File: src/rtl/tron_pkg.sv
// Shared definitions for the trail writer: palette nibbles, default screen size,
// FSM state encoding and the two-pixel word packer.
package tron_pkg;

    localparam logic [3:0] BG   = 4'h0;
    localparam logic [3:0] RED  = 4'h4;
    localparam logic [3:0] BLUE = 4'h6;
    localparam logic [3:0] WALL = 4'h8;

    localparam int H_RES_DEFAULT = 640;
    localparam int V_RES_DEFAULT = 480;

    typedef enum logic [1:0] {
        IDLE      = 2'd0,
        CLEAR     = 2'd1,
        DRAW_RED  = 2'd2,
        DRAW_BLUE = 2'd3
    } tw_state_t;

    // Both pixels of a word carry the same colour; upper nibble of each byte stays 0.
    function automatic logic [15:0] pack_word(input logic [3:0] n);
        return {4'h0, n, 4'h0, n};
    endfunction

endpackage

File: src/rtl/trail_writer_tick_sync.sv
// Brings the free-running frame_clk into the Clk domain and turns each of its
// rising edges into a single-cycle tick, three Clk edges after the rise.
module frame_tick_sync (
    input  logic Clk,
    input  logic Reset,
    input  logic frame_clk,
    output logic tick
);

    // [0],[1] are the synchroniser, [2] is the history bit for edge detection.
    logic [2:0] sync_reg;
    logic       tick_reg;

    always_ff @(posedge Clk) begin
        if (!Reset) begin
            sync_reg <= '0;
            tick_reg <= 1'b0;
        end else begin
            sync_reg <= {sync_reg[1:0], frame_clk};
            tick_reg <= sync_reg[1] & ~sync_reg[2];
        end
    end

    assign tick = tick_reg;

endmodule

File: src/rtl/trail_writer.sv
// Frame-buffer write master: full clear with border walls on request, and a
// trail block stamp for each bike on every frame tick.
module trail_writer
    import tron_pkg::*;
#(
    parameter int TRAIL_W = 4,
    parameter int TRAIL_H = 4,
    parameter int H_RES   = H_RES_DEFAULT,
    parameter int V_RES   = V_RES_DEFAULT
) (
    input  logic        Clk,
    input  logic        Reset,
    input  logic        frame_clk,
    input  logic        start_clear,
    input  logic [9:0]  red_x,
    input  logic [9:0]  red_y,
    input  logic [9:0]  blue_x,
    input  logic [9:0]  blue_y,
    input  logic        red_en,
    input  logic        blue_en,
    output logic [18:0] write_address,
    output logic [15:0] Data_Out,
    output logic        WE,
    output logic        busy,
    output logic        clear_done
);

    localparam int          ROW_WORDS = H_RES / 2;
    localparam logic [9:0]  LAST_COL  = 10'(ROW_WORDS - 1);
    localparam logic [9:0]  LAST_ROW  = 10'(V_RES - 1);
    localparam logic [3:0]  LAST_C    = 4'(TRAIL_W / 2 - 1);
    localparam logic [3:0]  LAST_R    = 4'(TRAIL_H - 1);
    localparam logic [10:0] H_LIM     = 11'(H_RES);
    localparam logic [10:0] V_LIM     = 11'(V_RES);

    logic tick;

    frame_tick_sync u_tick_sync (
        .Clk       (Clk),
        .Reset     (Reset),
        .frame_clk (frame_clk),
        .tick      (tick)
    );

    tw_state_t   state_reg, state_next;
    logic [9:0]  clr_col_reg, clr_col_next;
    logic [9:0]  clr_row_reg, clr_row_next;
    logic [18:0] clr_addr_reg, clr_addr_next;
    logic [3:0]  drw_c_reg, drw_c_next;
    logic [3:0]  drw_r_reg, drw_r_next;
    logic [9:0]  lat_rx_reg, lat_rx_next, lat_ry_reg, lat_ry_next;
    logic [9:0]  lat_bx_reg, lat_bx_next, lat_by_reg, lat_by_next;
    logic        lat_ren_reg, lat_ren_next, lat_ben_reg, lat_ben_next;
    logic        pend_draw_reg, pend_draw_next;
    logic        pend_clear_reg, pend_clear_next;
    logic        done_flag_reg, done_flag_next;
    logic        we_reg, we_next;
    logic [18:0] addr_reg, addr_next;
    logic [15:0] data_reg, data_next;
    logic        clear_done_reg, clear_done_next;

    // Draw position for whichever bike is currently being stamped.
    logic [9:0]  cur_x, cur_y;
    logic        cur_en;
    logic [15:0] cur_word;
    logic [10:0] px, py;
    logic [18:0] row_base, draw_addr;
    logic        in_range;

    always_comb begin
        cur_x    = lat_rx_reg;
        cur_y    = lat_ry_reg;
        cur_en   = lat_ren_reg;
        cur_word = pack_word(RED);
        if (state_reg == DRAW_BLUE) begin
            cur_x    = lat_bx_reg;
            cur_y    = lat_by_reg;
            cur_en   = lat_ben_reg;
            cur_word = pack_word(BLUE);
        end
    end

    assign px       = {1'b0, cur_x & 10'h3FE} + {6'd0, drw_c_reg, 1'b0};
    assign py       = {1'b0, cur_y} + {7'd0, drw_r_reg};
    assign in_range = (px < H_LIM) && (py < V_LIM);

    if (H_RES == 640) begin : g_row_shift
        assign row_base = ({8'd0, py} << 8) + ({8'd0, py} << 6);
    end else begin : g_row_mult
        assign row_base = 19'({8'd0, py} * 19'(ROW_WORDS));
    end

    assign draw_addr = {9'd0, px[10:1]} + row_base;

    always_comb begin
        state_next      = state_reg;
        clr_col_next    = clr_col_reg;
        clr_row_next    = clr_row_reg;
        clr_addr_next   = clr_addr_reg;
        drw_c_next      = drw_c_reg;
        drw_r_next      = drw_r_reg;
        lat_rx_next     = lat_rx_reg;
        lat_ry_next     = lat_ry_reg;
        lat_bx_next     = lat_bx_reg;
        lat_by_next     = lat_by_reg;
        lat_ren_next    = lat_ren_reg;
        lat_ben_next    = lat_ben_reg;
        pend_draw_next  = pend_draw_reg | tick;
        pend_clear_next = pend_clear_reg | (start_clear && (state_reg != CLEAR));
        done_flag_next  = 1'b0;
        clear_done_next = done_flag_reg;
        we_next         = 1'b0;
        addr_next       = '0;
        data_next       = '0;

        case (state_reg)
            IDLE: begin
                clr_col_next  = '0;
                clr_row_next  = '0;
                clr_addr_next = '0;
                drw_c_next    = '0;
                drw_r_next    = '0;
                if (pend_clear_reg) begin
                    state_next = CLEAR;
                end else if (pend_draw_reg) begin
                    lat_rx_next    = red_x;
                    lat_ry_next    = red_y;
                    lat_bx_next    = blue_x;
                    lat_by_next    = blue_y;
                    lat_ren_next   = red_en;
                    lat_ben_next   = blue_en;
                    pend_draw_next = tick;
                    state_next     = DRAW_RED;
                end
            end

            CLEAR: begin
                we_next       = 1'b1;
                addr_next     = clr_addr_reg;
                data_next     = (clr_row_reg == '0 || clr_row_reg == LAST_ROW ||
                                 clr_col_reg == '0 || clr_col_reg == LAST_COL)
                                ? pack_word(WALL) : pack_word(BG);
                clr_addr_next = clr_addr_reg + 19'd1;
                if (clr_col_reg == LAST_COL) begin
                    clr_col_next = '0;
                    clr_row_next = clr_row_reg + 10'd1;
                    if (clr_row_reg == LAST_ROW) begin
                        // Anything queued during the sweep is stale once it finishes.
                        state_next      = IDLE;
                        pend_clear_next = 1'b0;
                        pend_draw_next  = 1'b0;
                        done_flag_next  = 1'b1;
                    end
                end else begin
                    clr_col_next = clr_col_reg + 10'd1;
                end
            end

            DRAW_RED, DRAW_BLUE: begin
                if (start_clear || pend_clear_reg) begin
                    state_next = IDLE;
                end else if (!cur_en) begin
                    state_next = (state_reg == DRAW_RED) ? DRAW_BLUE : IDLE;
                end else begin
                    we_next   = in_range;
                    addr_next = in_range ? draw_addr : '0;
                    data_next = cur_word;
                    if (drw_c_reg == LAST_C) begin
                        drw_c_next = '0;
                        if (drw_r_reg == LAST_R) begin
                            drw_r_next = '0;
                            state_next = (state_reg == DRAW_RED) ? DRAW_BLUE : IDLE;
                        end else begin
                            drw_r_next = drw_r_reg + 4'd1;
                        end
                    end else begin
                        drw_c_next = drw_c_reg + 4'd1;
                    end
                end
            end

            default: state_next = IDLE;
        endcase
    end

    always_ff @(posedge Clk) begin
        if (!Reset) begin
            state_reg      <= IDLE;
            clr_col_reg    <= '0;
            clr_row_reg    <= '0;
            clr_addr_reg   <= '0;
            drw_c_reg      <= '0;
            drw_r_reg      <= '0;
            lat_rx_reg     <= '0;
            lat_ry_reg     <= '0;
            lat_bx_reg     <= '0;
            lat_by_reg     <= '0;
            lat_ren_reg    <= 1'b0;
            lat_ben_reg    <= 1'b0;
            pend_draw_reg  <= 1'b0;
            pend_clear_reg <= 1'b0;
            done_flag_reg  <= 1'b0;
            we_reg         <= 1'b0;
            addr_reg       <= '0;
            data_reg       <= '0;
            clear_done_reg <= 1'b0;
        end else begin
            state_reg      <= state_next;
            clr_col_reg    <= clr_col_next;
            clr_row_reg    <= clr_row_next;
            clr_addr_reg   <= clr_addr_next;
            drw_c_reg      <= drw_c_next;
            drw_r_reg      <= drw_r_next;
            lat_rx_reg     <= lat_rx_next;
            lat_ry_reg     <= lat_ry_next;
            lat_bx_reg     <= lat_bx_next;
            lat_by_reg     <= lat_by_next;
            lat_ren_reg    <= lat_ren_next;
            lat_ben_reg    <= lat_ben_next;
            pend_draw_reg  <= pend_draw_next;
            pend_clear_reg <= pend_clear_next;
            done_flag_reg  <= done_flag_next;
            we_reg         <= we_next;
            addr_reg       <= addr_next;
            data_reg       <= data_next;
            clear_done_reg <= clear_done_next;
        end
    end

    assign WE            = we_reg;
    assign write_address = addr_reg;
    assign Data_Out      = data_reg;
    assign clear_done    = clear_done_reg;
    assign busy          = (state_reg != IDLE);

endmodule

File: config.mk
export PLATFORM = ihp-sg13g2
export DESIGN_NAME = trail_writer
export DESIGN_NICKNAME = d
export VERILOG_FILES = /design/src/rtl/tron_pkg.sv /design/src/rtl/trail_writer_tick_sync.sv /design/src/rtl/trail_writer.sv
export SDC_FILE = /design/constraint.sdc
export NUM_CORES = 1
export LEC_CHECK = 0
export BUFFER_PORTS_ARGS = -buffer_cell sg13g2_buf_2
export CAP_MARGIN = 20
export CELL_PAD_IN_SITES_DETAIL_PLACEMENT = 0
export CELL_PAD_IN_SITES_GLOBAL_PLACEMENT = 1
export CORE_MARGIN = 20
export CORE_UTILIZATION = 45
export DETAILED_ROUTE_END_ITERATION = 8
export HOLD_SLACK_MARGIN = 0.12
export PLACE_DENSITY = 0.77
export SYNTH_ARGS = -nofsm -noshare
export SYNTH_HDL_FRONTEND = slang
export SYNTH_SLANG_ARGS = --single-unit
File: constraint.sdc
create_clock -name Clk -period 3.7 [get_ports Clk]
set_input_delay 0.74 -clock Clk [delete_from_list [all_inputs] [get_ports Clk]]
set_output_delay 0.74 -clock Clk [all_outputs]
set_load 0.1 [all_outputs]
File: ihp-sg13g2_excerpts/config.mk
# From ihp-sg13g2/config.mk (excerpt)
# A value set with ?= is a default, which the design's own settings replace.
export DONT_USE_CELLS += \
sg13g2_lgcp_1 \
sg13g2_sighold \
sg13g2_slgcp_1 \
sg13g2_dfrbp_2
export CORE_MARGIN ?= 17.5
export PLACE_DENSITY ?= 0.65
export MIN_ROUTING_LAYER    ?= Metal2
export MAX_ROUTING_LAYER    ?= Metal5
File: ihp-sg13g2_excerpts/tech.lef
# From ihp-sg13g2/lef/sg13g2_tech.lef (excerpt)
LAYER Metal1
  TYPE ROUTING ;
  DIRECTION HORIZONTAL ;
  PITCH 0.42 ;
  WIDTH 0.16 ;
END Metal1
LAYER Metal2
  TYPE ROUTING ;
  DIRECTION VERTICAL ;
  PITCH 0.48 ;
  WIDTH 0.20 ;
END Metal2
LAYER Metal3
  TYPE ROUTING ;
  DIRECTION HORIZONTAL ;
  PITCH 0.42 ;
  WIDTH 0.20 ;
END Metal3
LAYER Metal4
  TYPE ROUTING ;
  DIRECTION VERTICAL ;
  PITCH 0.48 ;
  WIDTH 0.20 ;
END Metal4
LAYER Metal5
  TYPE ROUTING ;
  DIRECTION HORIZONTAL ;
  PITCH 0.42 ;
  WIDTH 0.20 ;
END Metal5
# From ihp-sg13g2/lef/sg13g2_stdcell.lef (excerpt)
SITE CoreSite
  CLASS CORE ;
  SIZE 0.48 BY 3.78 ;
END CoreSite
File: ihp-sg13g2_excerpts/setRC.tcl
# From ihp-sg13g2/setRC.tcl (excerpt)
# Resistance in kohm and capacitance in pF, per um of wire. Final timing uses extracted values instead.
set_layer_rc -layer Metal2 -resistance 2.53519E-03 -capacitance 1.69121E-04
set_layer_rc -layer Metal3 -resistance 1.54329E-03 -capacitance 1.82832E-04
set_layer_rc -layer Metal4 -resistance 6.31424E-04 -capacitance 1.66454E-04
set_layer_rc -layer Metal5 -resistance 6.84051E-04 -capacitance 8.57431E-05
set_wire_rc -signal -resistance 2.07259E-03 -capacitance 1.73072E-04
set_wire_rc -clock -resistance 2.48603E-03 -capacitance 1.44812E-04
File: ihp-sg13g2_excerpts/cells.lib
/* An excerpt, not the whole library; the values are those that the flow read. It holds, for a
   selection of cell families, the type with the most instances after synthesis (run 1). Some cells
   of the worst setup path after synthesis (run 1) are included. Some of that path's arcs have their
   delay table, in full. The other tables are samples, cut to their first index points. Other cells,
   attributes and tables are omitted. */
/* ihp-sg13g2/lib/sg13g2_stdcell_typ_1p20V_25C.lib */
library (sg13g2_stdcell_typ_1p20V_25C) {
  delay_model : table_lookup;
  capacitive_load_unit (1,pf);
  leakage_power_unit : "1pW";
  time_unit : "1ns";
  voltage_unit : "1V";
  input_threshold_pct_fall : 50;
  input_threshold_pct_rise : 50;
  nom_temperature : 25;
  nom_voltage : 1.2;
  output_threshold_pct_fall : 50;
  output_threshold_pct_rise : 50;
  slew_lower_threshold_pct_fall : 20;
  slew_lower_threshold_pct_rise : 20;
  slew_upper_threshold_pct_fall : 80;
  slew_upper_threshold_pct_rise : 80;
  operating_conditions (sg13g2_stdcell_typ_1p20V_25C) {
    process : 1;
    temperature : 25;
    voltage : 1.2;
  }
  power_lut_template (POWER_7x7ds1) {
    variable_1 : input_transition_time;
    variable_2 : total_output_net_capacitance;
  }
  lu_table_template (TIMING_DELAY_7x7ds1) {
    variable_1 : input_net_transition;
    variable_2 : total_output_net_capacitance;
  }
  power_lut_template (passive_POWER_7x1ds1) {
    variable_1 : input_transition_time;
  }
  cell (sg13g2_and2_2) {
    area : 10.8864;
    pin (X) {
      direction : "output";
      function : "(A*B)";
      timing () {
        related_pin : "B";
        timing_sense : positive_unate;
        timing_type : combinational;
        cell_rise (TIMING_DELAY_7x7ds1) {
          index_1 ("0.0186, 0.0966, 0.174, 0.3294, 0.6408, 1.263, 2.5074");
          index_2 ("0.001, 0.0468, 0.078, 0.1296, 0.216, 0.36, 0.6");
          values ( \
            "0.0863817, 0.164218, 0.208246, 0.280281, 0.400073, 0.599395, 0.931629", \
            "0.119986, 0.198528, 0.24261, 0.314469, 0.434329, 0.633674, 0.965843", \
            "0.144608, 0.224905, 0.269037, 0.341002, 0.460875, 0.660283, 0.993076", \
            "0.181627, 0.265615, 0.309697, 0.381248, 0.500942, 0.700111, 1.03208", \
            "0.235511, 0.327055, 0.370792, 0.442369, 0.561368, 0.760781, 1.09274", \
            "0.307934, 0.414085, 0.460001, 0.531162, 0.650285, 0.849322, 1.18049", \
            "0.403586, 0.532255, 0.582371, 0.656539, 0.775702, 0.97391, 1.30546" \
          );
        }
      }
    }
    pin (A) {
      direction : "input";
      capacitance : 0.00253864;
    }
    pin (B) {
      direction : "input";
      capacitance : 0.00255322;
    }
  }
  cell (sg13g2_buf_1) {
    area : 7.2576;
    cell_leakage_power : 110.317;
    pin (X) {
      direction : "output";
      function : "A";
    }
    pin (A) {
      direction : "input";
      capacitance : 0.00226339;
    }
  }
  cell (sg13g2_buf_16) {
    area : 45.36;
    pin (X) {
      direction : "output";
      function : "A";
      timing () {
        related_pin : "A";
        timing_sense : positive_unate;
        timing_type : combinational;
        cell_rise (TIMING_DELAY_7x7ds1) {
          index_1 ("0.0186, 0.0966, 0.174, 0.3294, 0.6408, 1.263, 2.5074");
          index_2 ("0.001, 0.3744, 0.624, 1.0368, 1.728, 2.88, 4.8");
          values ( \
            "0.0559696, 0.129942, 0.174003, 0.246122, 0.366899, 0.567565, 0.901839", \
            "0.09361, 0.168776, 0.212744, 0.284899, 0.405533, 0.606663, 0.940961", \
            "0.118026, 0.195208, 0.238981, 0.311206, 0.431669, 0.632459, 0.966917", \
            "0.153532, 0.234971, 0.278392, 0.350112, 0.470125, 0.670778, 1.00496", \
            "0.20233, 0.294003, 0.336776, 0.408536, 0.527923, 0.72739, 1.06152", \
            "0.267844, 0.375442, 0.419163, 0.490642, 0.60992, 0.808407, 1.14129", \
            "0.357741, 0.487835, 0.534002, 0.609052, 0.728364, 0.926306, 1.25873" \
          );
        }
      }
    }
    pin (A) {
      direction : "input";
      capacitance : 0.0170499;
    }
  }
  cell (sg13g2_dfrbpq_1) {
    area : 48.9888;
    cell_leakage_power : 510.516;
    pin (Q) {
      direction : "output";
      function : "IQ";
    }
    pin (CLK) {
      direction : "input";
      capacitance : 0.00276968;
      internal_power () {
        rise_power (passive_POWER_7x1ds1) {
          index_1 ("0.0186, 0.0966");
          values ( \
            "0.0110468, 0.0106605" \
          );
        }
      }
    }
    pin (D) {
      direction : "input";
      capacitance : 0.00141962;
    }
    pin (RESET_B) {
      direction : "input";
      capacitance : 0.00508666;
    }
    ff (IQ,IQN) {
      clear : "RESET_B'";
      clocked_on : "CLK";
      next_state : "D";
    }
  }
  cell (sg13g2_nor2_1) {
    area : 7.2576;
    cell_leakage_power : 82.9235;
    pin (Y) {
      direction : "output";
      function : "!(A+B)";
      internal_power () {
        related_pin : "B";
        rise_power (POWER_7x7ds1) {
          index_1 ("0.0186, 0.0966, 0.174");
          index_2 ("0.001, 0.0234");
          values ( \
            "0.00214703, 0.00254861", \
            "0.00206685, 0.00230515", \
            "0.00221496, 0.00228389" \
          );
        }
      }
    }
    pin (A) {
      direction : "input";
      capacitance : 0.00304068;
    }
    pin (B) {
      direction : "input";
      capacitance : 0.00291906;
    }
  }
}
== Word-level counts from Yosys, hierarchy flattened ==
Index checks and enable logic that the tools add are counted.

* Add/subtract/negate cells: 9
* $lt $le $gt $ge: 2
* Equality and inequality tests: 16
* Mux-type cells: 48
* Bitwise operators: 5
* Reduce and logical (&&, ||, !) cells: 19

{| class="wikitable"
|+ Operators by type and width
! operator !! count
|-
| 19-bit one-hot mux with 2 select lines || 2
|-
| 19-bit two-way mux || 3
|-
| 10-bit two-way mux || 5
|-
| 10-bit one-hot mux with 2 select lines || 2
|-
| 16-bit two-way mux || 2
|-
| 16-bit one-hot mux with 2 select lines || 1
|-
| 4-bit two-way mux || 7
|-
| 10-bit by 1-bit adder with 10-bit output, second input constant || 2
|-
| 10-bit by 9-bit == test with 1-bit output, second input constant || 2
|-
| 10-bit logical NOT || 2
|-
| 10-bit by 19-bit adder with 19-bit output || 1
|-
| 19-bit by 1-bit adder with 19-bit output, second input constant || 1
|-
| 19-bit by 17-bit adder with 19-bit output || 1
|-
| 2-bit two-way mux || 9
|-
| 4-bit one-hot mux with 2 select lines || 2
|-
| 12-bit two-way mux || 1
|-
| 10-bit by 4-bit adder with 11-bit output || 1
|-
| 10-bit by 5-bit adder with 11-bit output || 1
|-
| 11-bit by 10-bit less-than comparator with 1-bit output, second input constant || 1
|-
| 11-bit by 9-bit less-than comparator with 1-bit output, second input constant || 1
|-
| 1-bit two-way mux || 11
|-
| 2-bit inequality test, second input constant || 5
|-
| 3-bit AND reduction || 3
|-
| 4-bit by 1-bit adder with 4-bit output, second input constant || 2
|-
| 20 further kinds || 31
|}

* Flip-flop bits (word level): 135
* Output and inout port bits: 38
* Word-level logic and storage cells: 120

== Depth between registers and ports, before layout ==
Gate-level depths: netlist (run 1).

* Depth after elaboration: 9
* Depth in mapped cells: 18

== Modules after synthesis ==
Synthesis (run 1) repeated with hierarchy kept, for this count alone.

* Cells, all modules: 891
* Area total of the unflattened synthesis: 13,782.8 um^2

{| class="wikitable"
|+ Modules (own cells, without submodules)
! module !! instances !! cells an instance !! area an instance (um^2) !! seq. area each (um^2)
|-
| trail_writer || 1 || 882 || 13,537.8 || 5,682.7
|-
| frame_tick_sync || 1 || 9 || 244.9 || 196.0
|}

== Least setup slack after synthesis (run 1) ==
Ideal clock, no wire load.

* Path type: register to register
* From: register state_reg[0]
* To: register addr_reg[15] (netlist: write_address[15])
* Arrival: 2.099 ns
* Required time: 3.574 ns
* Slack: 1.475 ns
* Cell stages (with the launch flop): 17
* Buffers on the path: 4
* Period minus slack after synthesis: 2.225 ns
* Path through: dfrbpq_1 -> buf_16 -> and2_2 -> buf_8 -> mux2_2 -> a221oi_1 -> a221oi_1 -> buf_4 -> o21ai_1 -> a21o_1 -> and3_1 -> a21o_1 -> buf_2 -> nand4_1 -> a221oi_1 -> nor2_1 -> nand3b_1

* Cells in the longest elaborated chain, start to end: 9
* Elaborated cells on any way between the ends: 18

{| class="wikitable"
|+ RTL lines
! item !! line !! text
|-
| from (decl) || trail_writer.sv:45 || <nowiki>tw_state_t state_reg, state_next;</nowiki>
|-
| from (signal assigned) || trail_writer.sv:208 || <nowiki>state_reg <= state_next;</nowiki>
|-
| 2-bit == test || trail_writer.sv:75, trail_writer.sv:116 ||
|-
| 10-bit two-way mux || trail_writer.sv:75 || <nowiki>if (state_reg == DRAW_BLUE) begin</nowiki>
|-
| 10-bit by 4-bit adder with 11-bit output or 10-bit by 5-bit adder with 11-bit output (tied branches) || trail_writer.sv:84, trail_writer.sv:83 ||
|-
| 19-bit by 17-bit adder with 19-bit output, or another cell as far along || trail_writer.sv:88 || <nowiki>assign row_base = ({8'd0, py} << 8) + ({8'd0, py} << 6);</nowiki>
|-
| 10-bit by 19-bit adder with 19-bit output or 1-bit logical AND (tied branches) || trail_writer.sv:93, trail_writer.sv:85 ||
|-
| 19-bit two-way mux || trail_writer.sv:166 || <nowiki>addr_next = in_range ? draw_addr : '0;</nowiki>
|-
| 19-bit two-way mux || trail_writer.sv:162 || <nowiki>end else if (!cur_en) begin</nowiki>
|-
| 19-bit two-way mux || trail_writer.sv:160 || <nowiki>if (start_clear || pend_clear_reg) begin</nowiki>
|-
| 19-bit one-hot mux with 2 select lines * || trail_writer.sv:116 || <nowiki>case (state_reg)</nowiki>
|-
| to (signal assigned) || trail_writer.sv:224 || <nowiki>addr_reg <= addr_next;</nowiki>
|-
| to (decl) || trail_writer.sv:58 || <nowiki>logic [18:0] addr_reg, addr_next;</nowiki>
|}

Mark *: on every way between the ends. The rest lies on a longest branch, timed or not.
A chain may end at the register's enable or synchronous reset.

== Worst setup path in the final report (run 1) ==
* From: register state_reg[1]
* To: register addr_reg[14] (netlist: write_address[14])

Same word-level chain as after synthesis.

== Use of the excerpt's cells after synthesis (run 1) ==
{| class="wikitable"
|+ Cells by type
! cell !! count !! area (um^2)
|-
| dfrbpq_1 || 120 || 5,878.7
|-
| nor2_1 || 105 || 762.0
|-
| buf_1 || 82 || 595.1
|-
| buf_16 || 1 || 45.4
|-
| and2_2 || 1 || 10.9
|-
| other types (35) || 618 || 6,820.7
|-
| all cells || 927 || 14,112.8
|}

== Cell delays on the worst setup path before layout (run 1) ==
Ideal clock, no wire load.

* Path type: register to register
* Clock arrival at the launching flip-flop: 0.0000 ns

{| class="wikitable"
|+ Arc by arc
! cell !! arc !! edge in and out !! input transition (ns) !! load capacitance (pF) !! cell delay (ns) !! output arrival (ns)
|-
| dfrbpq_1 || CLK -> Q || rise -> rise || 0.0000 || 0.0173 || 0.1948 || 0.1948
|-
| buf_16 || A -> X || rise -> rise || 0.0798 || 0.0306 || 0.0915 || 0.2863
|-
| and2_2 || B -> X || rise -> rise || 0.0244 || 0.0087 || 0.1020 || 0.3883
|-
| buf_8 || A -> X || rise -> rise || 0.0382 || 0.0408 || 0.0810 || 0.4693
|-
| mux2_2 || S -> X || rise -> fall || 0.0344 || 0.0114 || 0.1846 || 0.6538
|-
| a221oi_1 || B2 -> Y || fall -> rise || 0.0494 || 0.0031 || 0.1374 || 0.7912
|-
| a221oi_1 || B2 -> Y || rise -> fall || 0.1095 || 0.0036 || 0.0953 || 0.8865
|-
| buf_4 || A -> X || fall -> fall || 0.0814 || 0.0289 || 0.1121 || 0.9986
|-
| o21ai_1 || A1 -> Y || fall -> rise || 0.0384 || 0.0087 || 0.1282 || 1.1269
|-
| a21o_1 || A1 -> X || rise -> rise || 0.1246 || 0.0120 || 0.1607 || 1.2876
|-
| and3_1 || C -> X || rise -> rise || 0.0656 || 0.0084 || 0.1454 || 1.4329
|-
| a21o_1 || A1 -> X || rise -> rise || 0.0536 || 0.0027 || 0.1021 || 1.5351
|-
| buf_2 || A -> X || rise -> rise || 0.0285 || 0.0151 || 0.0824 || 1.6175
|-
| nand4_1 || C -> Y || rise -> fall || 0.0426 || 0.0030 || 0.1027 || 1.7202
|-
| a221oi_1 || A2 -> Y || fall -> rise || 0.0879 || 0.0089 || 0.2165 || 1.9366
|-
| nor2_1 || A -> Y || rise -> fall || 0.1808 || 0.0022 || 0.0724 || 2.0090
|-
| nand3b_1 || A_N -> Y || fall -> fall || 0.0470 || 0.0014 || 0.0903 || 2.0993
|}

* Arrival: 2.0993 ns
* Required time: 3.5742 ns
* Slack: 1.4748 ns

==> run summary, run 1 <==
Fraction of the cycle the final worst path needs: 0.796
Sum of net half-perimeters after detailed placement: 20.1 mm
Mean cell area of the mapped netlist: 15.2 sq um
Arrival time at the worst endpoint: 3.18 ns
Maximum frequency from static timing analysis: 339 MHz
Gp weighted congestion: 0.541
Final setup TNS: 0 ns
Predominant post-synthesis flop cell: dfrbpq_1
Global-route Metal3 utilization: 0.129
Metal2 track utilization from global routing: 0.172
Class of the most critical hold timing path: reg2reg
Cell at the root of the clock tree: buf_8
Initial antenna violation count: 0
Peak VDD IR: 0.00538 V
Warnings from Yosys: 1
Clock net sink count: 120
Total of endpoints with negative setup slack in the final report: 0
Hold buffer count at CTS: 0
Max-Cap Viols: 0
Number of setup buffers added after CTS: 0
Max FO, Critical Path: 8
Die width: 217 um
Fillcell total: 1820
TritonCTS Buffers: 49
Number of antenna cells inserted: 0
Input/output buffers: 71
Maximum level of the CTS H-tree: 5
Iteration-0 DRC Markers: 253
Rel. slew slack: 0.788
Core Area: 30700 sq um
Transition at the pin with the smallest max-transition slack: 0.531 ns
Biggest area consumer among synthesized cells: dfrbpq_1
Worst-case clock skew: 0.0157 ns
Starting Density: 0.460
Count of endpoints failing hold in the final timing report: 0
Yosys top cell area share: 0.417
Pwr Total: 3.83 mW
Number of max-fanout violations in the final report: 1
Post-detailed-route via-to-cell ratio: 5.77
Clock insertion delay at the later pin of the skew report: 0.37 ns
Overall Global Routing Usage: 0.0745
Crit path launch type: flip-flop
Mean routed wirelength per cell: 22.8 um
Grt ovf: 0
Row count: 46
# resized after CTS: 0
Worst-path clk slew: 0.02 ns
Pre-CTS worst setup slack: 0.796 ns
TritonCTS clock tree: done
Biggest area contributors in the synthesized netlist: dfrbpq_1 42%, mux2_1 7.7%, nor2_1 5.4%, buf_1 4.2%, and2_1 4.1%
Sequential fraction of the synthesis area: 0.417
Count of nets left with antenna violations after detail routing: 0
Smallest hold slack: 0.234 ns
Synthesis-to-finish area growth: 19.2%
Required time of the worst setup path: 3.93 ns
Overall die height: 217 um
Worst setup EP type: flip-flop
Setup slack after layout: 0.754 ns
Total die area: 47100 sq um
Count of boundary I/O pins: 84
Post-detailed-routing wire length: 26.1 mm
Synthesized instance count: 927
Max Buffers Root-to-Sink: 3
Share of post-route cells with drive strength above 1: 0.117
Final max-slew violation count: 0
Critical path start-end classification: reg2reg
Leak pwr: 938 nW
Total DRC errors in the routed layout: 0
Via count of the first global-routing pass: 6711
Total number of tap cells: 0
Fin nets: 1186
Unrepaired setup endpoints after global routing: no
Total power density per cell area: 228 nW/um^2
Period minus WS final: 2.95 ns
Wire length of the first global-routing pass: 41.7 mm
Vias after detailed routing: 6615
Most congested layer reported by global routing: Metal2
Violated checks: max-fanout violations
GRT Metal4 Usage: 0.000373
Drt pass-1 iters: 4
Library cells used by synthesis: 40
Commonest non-fill, non-tap cells in the layout: 120 x dfrbpq_1, 120 x tiehi, 105 x nor2_1
Pin count of the biggest net entering global routing: 17
Total standard cell area after synthesis: 14100 sq um
Run status: finished, violations left
Number of synthesized register bits: 120
==> critical path: stages (launching register included) <==
cell and delay (ns):
dfrbpq_1 0.21, buf_1 0.15, nand2_2 0.15, buf_1 0.18, a21oi_1 0.19, a221oi_1 0.13, a221oi_1 0.35, or3_1 0.24
nor2_2 0.05, o21ai_1 0.23, xor2_1 0.26, nand4_1 0.34, nand3b_1 0.10, and4_1 0.17, a21oi_1 0.08
==> power breakdown <==
part / total (mW) / switching [mW] / internal, mW
Combinational: 0.249 / 0.175 / 0.0748
Sequential: 1.79 / 0.0108 / 1.78
Clock: 1.79 / 0.505 / 1.28
Total: 3.83 / 0.691 / 3.14
==> layout make-up <==
class                   instances  area, sq um  area share
repair buffers                132         1090      0.0646
flip-flops and latches        120         5880       0.349
clock buffers                  49         1500      0.0894
tie cells                     130          943      0.0561
clock inverters                 8         43.5     0.00259
inverters                      25          136     0.00809
multi-input cells             682         7230       0.430
==> routing by layer <==
layer	vias to the layer above	wire, um	share of wire
Metal3	70	12600	0.48
Metal4	2	458	0.018
Metal2	2960	13000	0.50
Metal5	-	51	0.0020
Metal1	3583	-	-
==> cell usage after synthesis (9+ instances only) <==
| library cell | instances |
|---|---|
| a21o_1 | 32 |
| a21oi_1 | 45 |
| a221oi_1 | 15 |
| a22oi_1 | 38 |
| and2_1 | 64 |
| and3_1 | 15 |
| buf_1 | 82 |
| dfrbpq_1 | 120 |
| inv_1 | 25 |
| mux2_1 | 60 |
| nand2_1 | 55 |
| nand2b_1 | 9 |
| nand3_1 | 41 |
| nand3b_1 | 13 |
| nand4_1 | 19 |
| nor2_1 | 105 |
| nor2b_1 | 12 |
| nor3_1 | 33 |
| o21ai_1 | 46 |
| xnor2_1 | 36 |
| xor2_1 | 10 |
==> final timing paths <==
check | start | slack [ns] | cells after the start | endpoint
hold reg to reg | u_tick_sync.sync_reg[2] | 0.23 | 1 | u_tick_sync.tick
hold / removal | u_tick_sync.sync_reg[2] | 0.23 | 1 | u_tick_sync.tick
setup reg to reg | state_reg[1] | 0.75 | 14 | write_address[14]
setup / recovery | state_reg[1] | 0.75 | 14 | write_address[14]
==> cell families after synthesis <==
family                 count (synthesis)  synth area share
AO/OA/AOI/OAI                        180             0.136
XOR/XNOR                              46            0.0473
buffers and inverters                123            0.0701
flip-flops                           120             0.417
multiplexers                          62            0.0800
other                                  2           0.00103
AND/OR/NAND/NOR                      394             0.249
==> metrics by stage <==
stage	area [sq um]	instances	utilization
finish	16800	1146	0.548
global route	16800	1146	0.548
CTS	16800	1146	0.548
detailed placement	15300	1089	0.497
global placement	15300	1089	0.497
floorplan	15000	1055	-
Power figures use the tool's default switching activity.
==> inputs of run 2 (changes only) <==
--- a/config.mk
+++ b/config.mk
@@ -5,12 +5,13 @@
 export SDC_FILE = /design/constraint.sdc
 export NUM_CORES = 1
 export LEC_CHECK = 0
+export ABC_AREA = 1
 export BUFFER_PORTS_ARGS = -buffer_cell sg13g2_buf_2
 export CAP_MARGIN = 20
 export CELL_PAD_IN_SITES_DETAIL_PLACEMENT = 0
 export CELL_PAD_IN_SITES_GLOBAL_PLACEMENT = 1
 export CORE_MARGIN = 20
-export CORE_UTILIZATION = 45
+export CORE_UTILIZATION = 41
 export DETAILED_ROUTE_END_ITERATION = 8
 export HOLD_SLACK_MARGIN = 0.12
 export PLACE_DENSITY = 0.77
==> constraint.sdc (replaced) <==
create_clock -name Clk -period 2.4 [get_ports Clk]
set_input_delay 0.48 -clock Clk [delete_from_list [all_inputs] [get_ports Clk]]
set_output_delay 0.48 -clock Clk [all_outputs]
set_load 0.1 [all_outputs]
==> run summary, run 2 <==
Yosys top cell area share: 0.480 (was 0.417)
Starting Density: 0.418 (was 0.460)
Number of max-fanout violations in the final report: 1 (unchanged)
Most common cell after layout, fill and taps aside: buf_1
Required time of the worst setup path: 2.63 ns (was 3.93 ns)
Most common cell type on the critical path: nand2_2
Total number of tap cells: 0 (unchanged)
Hold Crit Endpoint: u_tick_sync.tick (unchanged)
Max FO, Critical Path: 6 (was 8)
Arrival time at the worst endpoint: 2.85 ns (was 3.18 ns)
Row count: 45 (was 46)
Predominant post-synthesis flop cell: dfrbpq_1 (unchanged)
Fillcell total: 1703 (was 1820)
Worst setup EP type: flip-flop (unchanged)
Post-detailed-route via-to-cell ratio: 4.82 (was 5.77)
Clock insertion delay at the later pin of the skew report: 0.37 ns (about the same)
Maximum frequency from static timing analysis: 382 MHz (was 339 MHz)
Die width: 213 um (was 217 um)
Sequential fraction of the synthesis area: 0.480 (was 0.417)
Count of nets left with antenna violations after detail routing: 0 (unchanged)
Min-delay src: u_tick_sync.sync_reg[2] (unchanged)
Library cells used by synthesis: 32 (was 40)
Run status: finished, violations left (unchanged)
Violated checks: max-fanout violations, negative setup slack (was max-fanout violations)
Top cell types by occurrence after synthesis: 153 x inv_1, 126 x nand2_1, 120 x dfrbpq_1 (was 120 x dfrbpq_1, 105 x nor2_1, 82 x buf_1)
Cell total after placement: 1206 (was 1089)
Delay contributed by the slowest stage of the critical path: 0.19 ns (was 0.35 ns)
Worst R2R End: write_address[16] (was write_address[14])
Initial antenna violation count: 0 (unchanged)
Unrepaired setup endpoints after global routing: yes (was no)
Setup slack after layout: -0.216 ns (was 0.754 ns)
Gp weighted congestion: 0.505 (was 0.541)
Via count of the first global-routing pass: 6307 (was 6711)
Transition at the pin with the smallest max-transition slack: 0.356 ns (was 0.531 ns)
Leak pwr: 873 nW (was 938 nW)
Clock net sink count: 120 (unchanged)
Total DRC errors in the routed layout: 0 (unchanged)
Fraction of the cycle the final worst path needs: 1.09 (was 0.796)
Iteration-0 DRC Markers: 212 (was 253)
Biggest area consumer among synthesized cells: dfrbpq_1 (unchanged)
Total of endpoints with negative setup slack in the final report: 7 (was 0)
Pwr Total: 6.44 mW (was 3.83 mW)
Final max-slew violation count: 0 (unchanged)
Total power density per cell area: 389 nW/um^2 (was 228 nW/um^2)
Count of boundary I/O pins: 84 (unchanged)
Core Area: 29300 sq um (was 30700 sq um)
Synthesis-to-finish area growth: 35.1% (was 19.2%)
Biggest area contributors in the synthesized netlist: dfrbpq_1 48%, a21oi_1 8.0%, nand2_1 7.5%, inv_1 6.8%, o21ai_1 6.5% (was dfrbpq_1 42%, mux2_1 7.7%, nor2_1 5.4%, buf_1 4.2%, and2_1 4.1%)
TritonCTS Buffers: 49 (unchanged)
Sum of net half-perimeters after detailed placement: 18.2 mm (was 20.1 mm)
Overall die height: 213 um (was 217 um)
Mean routed wirelength per cell: 18.0 um (was 22.8 um)
Peak VDD IR: 0.0142 V (was 0.00538 V)
Wire length of the first global-routing pass: 37.3 mm (was 41.7 mm)
Drt pass-1 iters: 4 (unchanged)
Share of post-route cells with drive strength above 1: 0.155 (was 0.117)
Critical path start-end classification: reg2reg (unchanged)
Number of non-filler instances in the completed layout: 1286 (was 1146)
Number of antenna cells inserted: 0 (unchanged)
RR Startpoint: state_reg[0] (was state_reg[1])
Class of the most critical hold timing path: reg2reg (unchanged)
Max Buffers Root-to-Sink: 3 (unchanged)
Register-to-register setup slack: -0.22 ns (was 0.75 ns)
Count of endpoints failing hold in the final timing report: 0 (unchanged)
Worst-case clock skew: 0.00831 ns (was 0.0157 ns)
Max-Cap Viols: 0 (unchanged)
Number of synthesized register bits: 120 (unchanged)
Warnings from Yosys: 1 (unchanged)
Most frequent cell after synthesis: inv_1 (was dfrbpq_1)
Depth of the worst register-to-register path: 28 (was 14)
Total standard cell area after synthesis: 12200 sq um (was 14100 sq um)
Pin count of the biggest net entering global routing: 17 (unchanged)
Rel. slew slack: 0.858 (was 0.788)
Cell at the root of the clock tree: buf_8 (unchanged)
Worst-path clk slew: 0.02 ns (about the same)
Commonest non-fill, non-tap cells in the layout: 179 x buf_1, 153 x inv_1, 120 x tiehi (was 120 x dfrbpq_1, 120 x tiehi, 105 x nor2_1)
Grt ovf: 0 (unchanged)
Worst-path cell with the longest stage delay: dfrbpq_2 (was a221oi_1)
Input/output buffers: 71 (unchanged)
Post-detailed-routing wire length: 23.1 mm (was 26.1 mm)
Synthesized instance count: 891 (was 927)
Maximum level of the CTS H-tree: 5 (unchanged)
Crit path launch type: flip-flop (unchanged)
Mean cell area of the mapped netlist: 13.7 sq um (was 15.2 sq um)
Vias after detailed routing: 6204 (was 6615)
Fin nets: 1326 (was 1186)
Total die area: 45300 sq um (was 47100 sq um)
Overall Global Routing Usage: 0.0707 (was 0.0745)
TritonCTS clock tree: done (unchanged)
Hold Path Depth: 1 (unchanged)
Period minus WS final: 2.62 ns (was 2.95 ns)
run 2: cell type report:
class,count,area (sq um),share of cell area
clock inverters,8,43.5,0.00263
clock buffers,49,1500,0.0909
repair buffers,261,2110,0.127
multi-input cells,565,5210,0.315
flip-flops and latches,120,5890,0.356
inverters,153,847,0.0512
tie cells,130,943,0.0570
run 2: worst max path at each step:
stage | endpoint | depth (start not counted) | from | slack [ns]
floorplan | write_address[16] | 28 | state_reg[1] | -0.06
global placement | write_address[15] | 25 | state_reg[0] | -0.13
detailed placement | write_address[16] | 29 | state_reg[0] | -0.22
CTS | write_address[16] | 28 | state_reg[1] | -0.19
global route | write_address[16] | 28 | state_reg[1] | -0.51
finish | write_address[16] | 28 | state_reg[0] | -0.22
run 2: timing repair:
item | CTS | global route
hold buffers | 0 | 0
setup buffers | 15 | 16
hold endpoints to repair | 0 | 0
pin swaps | 8 | 30
gates resized for setup | 10 | 43
setup endpoints to repair | 18 | 23
run 2: critical path, delay by kind of cell, from the launching register on:
| family | cells | cell delay [ns] |
|---|---|---|
| flops | 1 | 0.19 |
| simple gates | 21 | 1.54 |
| xor+xnor | 1 | 0.10 |
| compound gates | 3 | 0.35 |
| buf+inv | 3 | 0.27 |
run 2: metal layers:
metal	wire, um	GRT usage	vias up	share of wire
Metal3	9810	0.112	47	0.42
Metal1	-	-	3597	-
Metal2	13000	0.178	2560	0.56
Metal5	0	0	-	0
Metal4	290	0.000592	0	0.013
run 2: power breakdown:
group	switching, mW	total [mW]	internal (mW)
logic	0.566	0.831	0.266
clock network	0.795	2.78	1.98
registers	0.0228	2.83	2.81
total	1.38	6.44	5.05
run 2: logic make-up after synthesis:
group / Yosys count / share of synthesized area
AO/OA/AOI/OAI: 220 / 0.169
XOR/XNOR: 28 / 0.0332
buffers and inverters: 204 / 0.105
flip-flops: 120 / 0.480
other: 2 / 0.00119
AND/OR/NAND/NOR: 317 / 0.212
run 2: metrics by stage:
| stage | TNS (ns) | setup slack (ns) | hold WS [ns] | utilization | cell area [sq um] |
|---|---|---|---|---|---|
| 6_report | -0.941 | -0.216 | 0.229 | 0.564 | 16500 |
| 3_3_place_gp | -0.561 | -0.134 | 0.222 | 0.498 | 14600 |
| 2_1_floorplan | -0.133 | -0.0623 | 0.219 | - | 13200 |
| 3_5_place_dp | -1.13 | -0.215 | 0.224 | 0.498 | 14600 |
| 5_1_grt | -5.21 | -0.513 | 0.229 | 0.564 | 16500 |
| 4_1_cts | -1.11 | -0.185 | 0.230 | 0.556 | 16300 |
==> inputs of run 3 (changes only) <==
--- a/config.mk
+++ b/config.mk
@@ -10,10 +10,10 @@
 export CAP_MARGIN = 20
 export CELL_PAD_IN_SITES_DETAIL_PLACEMENT = 0
 export CELL_PAD_IN_SITES_GLOBAL_PLACEMENT = 1
-export CORE_MARGIN = 20
 export CORE_UTILIZATION = 41
 export DETAILED_ROUTE_END_ITERATION = 8
 export HOLD_SLACK_MARGIN = 0.12
+export MAX_ROUTING_LAYER = Metal4
 export PLACE_DENSITY = 0.77
 export SYNTH_ARGS = -nofsm -noshare
 export SYNTH_HDL_FRONTEND = slang
==> run summary, run 3 (synthesis results as in run 2) <==
Leak pwr: 854 nW (was 873 nW)
Post-detailed-route via-to-cell ratio: 4.87 (was 4.82)
Worst-path clk slew: 0.02 ns (about the same)
Transition at the pin with the smallest max-transition slack: 0.342 ns (was 0.356 ns)
Mean routed wirelength per cell: 18.0 um (about the same)
Worst setup EP type: flip-flop (unchanged)
Count of nets left with antenna violations after detail routing: 0 (unchanged)
Arrival time at the worst endpoint: 2.93 ns (was 2.85 ns)
Final max-slew violation count: 0 (unchanged)
Share of post-route cells with drive strength above 1: 0.163 (was 0.155)
Gp weighted congestion: 0.624 (was 0.505)
Period minus WS final: 2.67 ns (was 2.62 ns)
Core Area: 29300 sq um (unchanged)
Required time of the worst setup path: 2.65 ns (was 2.63 ns)
Unrepaired setup endpoints after global routing: yes (unchanged)
Cell at the root of the clock tree: buf_8 (unchanged)
Wire length of the first global-routing pass: 38.9 mm (was 37.3 mm)
Max FO, Critical Path: 5 (was 6)
Fraction of the cycle the final worst path needs: 1.11 (was 1.09)
Vias after detailed routing: 6440 (was 6204)
Max Buffers Root-to-Sink: 3 (unchanged)
Input/output buffers: 71 (unchanged)
Final setup TNS: -1.65 ns (was -0.941 ns)
Total DRC errors in the routed layout: 0 (unchanged)
Commonest non-fill, non-tap cells in the layout: 206 x buf_1, 150 x inv_1, 120 x tiehi (was 179 x buf_1, 153 x inv_1, 120 x tiehi)
Maximum frequency from static timing analysis: 374 MHz (was 382 MHz)
Post-detailed-routing wire length: 23.8 mm (was 23.1 mm)
Maximum level of the CTS H-tree: 5 (unchanged)
TritonCTS clock tree: done (unchanged)
Starting Density: 0.418 (unchanged)
Setup slack after layout: -0.273 ns (was -0.216 ns)
Synthesis-to-finish area growth: 37.8% (was 35.1%)
Fin nets: 1362 (was 1326)
Worst-case clock skew: 0.0247 ns (was 0.00831 ns)
Drt pass-1 iters: 4 (unchanged)
Total power density per cell area: 384 nW/um^2 (was 389 nW/um^2)
Count of boundary I/O pins: 84 (unchanged)
Run status: finished, violations left (unchanged)
Number of antenna cells inserted: 0 (unchanged)
Critical path start-end classification: reg2reg (unchanged)
Pwr Total: 6.47 mW (was 6.44 mW)
Critical Path Source: state_reg[0] (unchanged)
Clock net sink count: 120 (unchanged)
TritonCTS Buffers: 49 (unchanged)
Violated checks: max-fanout violations, negative setup slack (unchanged)
Count of endpoints failing hold in the final timing report: 0 (unchanged)
Number of max-fanout violations in the final report: 1 (unchanged)
Overall die height: 208 um (was 213 um)
Cell total after placement: 1204 (was 1206)
Die width: 208 um (was 213 um)
Clock insertion delay at the later pin of the skew report: 0.38 ns (was 0.37 ns)
Class of the most critical hold timing path: reg2reg (unchanged)
Grt ovf: 0 (unchanged)
Sum of net half-perimeters after detailed placement: 17.9 mm (was 18.2 mm)
Row count: 45 (unchanged)
Rel. slew slack: 0.864 (was 0.858)
Pin count of the biggest net entering global routing: 17 (unchanged)
Peak VDD IR: 0.0108 V (was 0.0142 V)
Total die area: 43200 sq um (was 45300 sq um)
Most common cell after layout, fill and taps aside: buf_1 (unchanged)
Min-delay src: u_tick_sync.sync_reg[2] (unchanged)
Total number of tap cells: 0 (unchanged)
End-of-flow core utilization: 0.576 (was 0.564)
Total of endpoints with negative setup slack in the final report: 12 (was 7)
Max-Cap Viols: 0 (unchanged)
Initial antenna violation count: 0 (unchanged)
Overall Global Routing Usage: 0.106 (was 0.0707)
Iteration-0 DRC Markers: 306 (was 212)
RR Startpoint: state_reg[0] (unchanged)
Smallest hold slack: 0.237 ns (was 0.229 ns)
Crit path launch type: flip-flop (unchanged)
Via count of the first global-routing pass: 6590 (was 6307)
Number of non-filler instances in the completed layout: 1322 (was 1286)
run 3: changes by cell type in the layout (fill, tap and decap cells not counted), sizes merged:
| cell | delta |
|---|---|
| buf | +36 |
run 3: repair_timing:
item,in CTS,in global routing
gates resized for setup,21,41
pin swaps,22,41
setup endpoints to repair,17,23
setup buffers,54,21
hold buffers,0,0
run 3: critical path: stages, from the launching register on:
cell      delay, ns
dfrbpq_2       0.18
nand2_2        0.11
buf_1          0.10
buf_1          0.07
o21ai_1        0.08
buf_2          0.11
nand2b_2       0.10
nand3_1        0.10
nand2_2        0.05
nand3_1        0.10
nor2b_2        0.09
nand3_1        0.14
buf_1          0.11
nand2b_1       0.10
nand2_2        0.06
xnor2_1        0.10
xnor2_1        0.10
o21ai_1        0.14
nand2_2        0.08
nand2_2        0.05
nand2b_2       0.05
nand3_1        0.05
nand3b_1       0.13
nand2_2        0.07
a21oi_2        0.05
nand3b_1       0.14
a21oi_1        0.10
run 3: layer usage:
metal | GRT usage | wire, um
Metal2 | 0.193 | 13300
Metal3 | 0.119 | 9900
Metal4 | 0.00267 | 557
Metal5 | - | 0
run 3: final cells by class:
cell class | count | area, sq um
fillers | 1707 | 12400
tie cells | 130 | 943
multi-input cells | 565 | 5230
clock buffers | 49 | 1500
repair buffers | 297 | 2410
inverters | 153 | 853
flip-flops and latches | 120 | 5890
clock inverters | 8 | 43.5
run 3: final timing paths:
path | end | slack (ns) | cells after the start
max reg2reg | write_address[15] | -0.27 | 26
max | write_address[15] | -0.27 | 26
min | u_tick_sync.tick | 0.24 | 1
min reg2reg | u_tick_sync.tick | 0.24 | 1
run 3: stage by stage:
step	worst slack, ns	cell area [sq um]
after floorplan	-0.0623	13200
after global placement	-0.0899	14600
after detailed placement	-0.194	14600
after CTS	-0.168	16700
after global routing	-0.396	16900
final	-0.273	16900
run 3: power by group:
group | switching (mW) | total (mW) | internal [mW]
clock network | 0.794 | 2.78 | 1.98
logic | 0.579 | 0.868 | 0.288
registers | 0.0208 | 2.83 | 2.81
total | 1.39 | 6.47 | 5.08
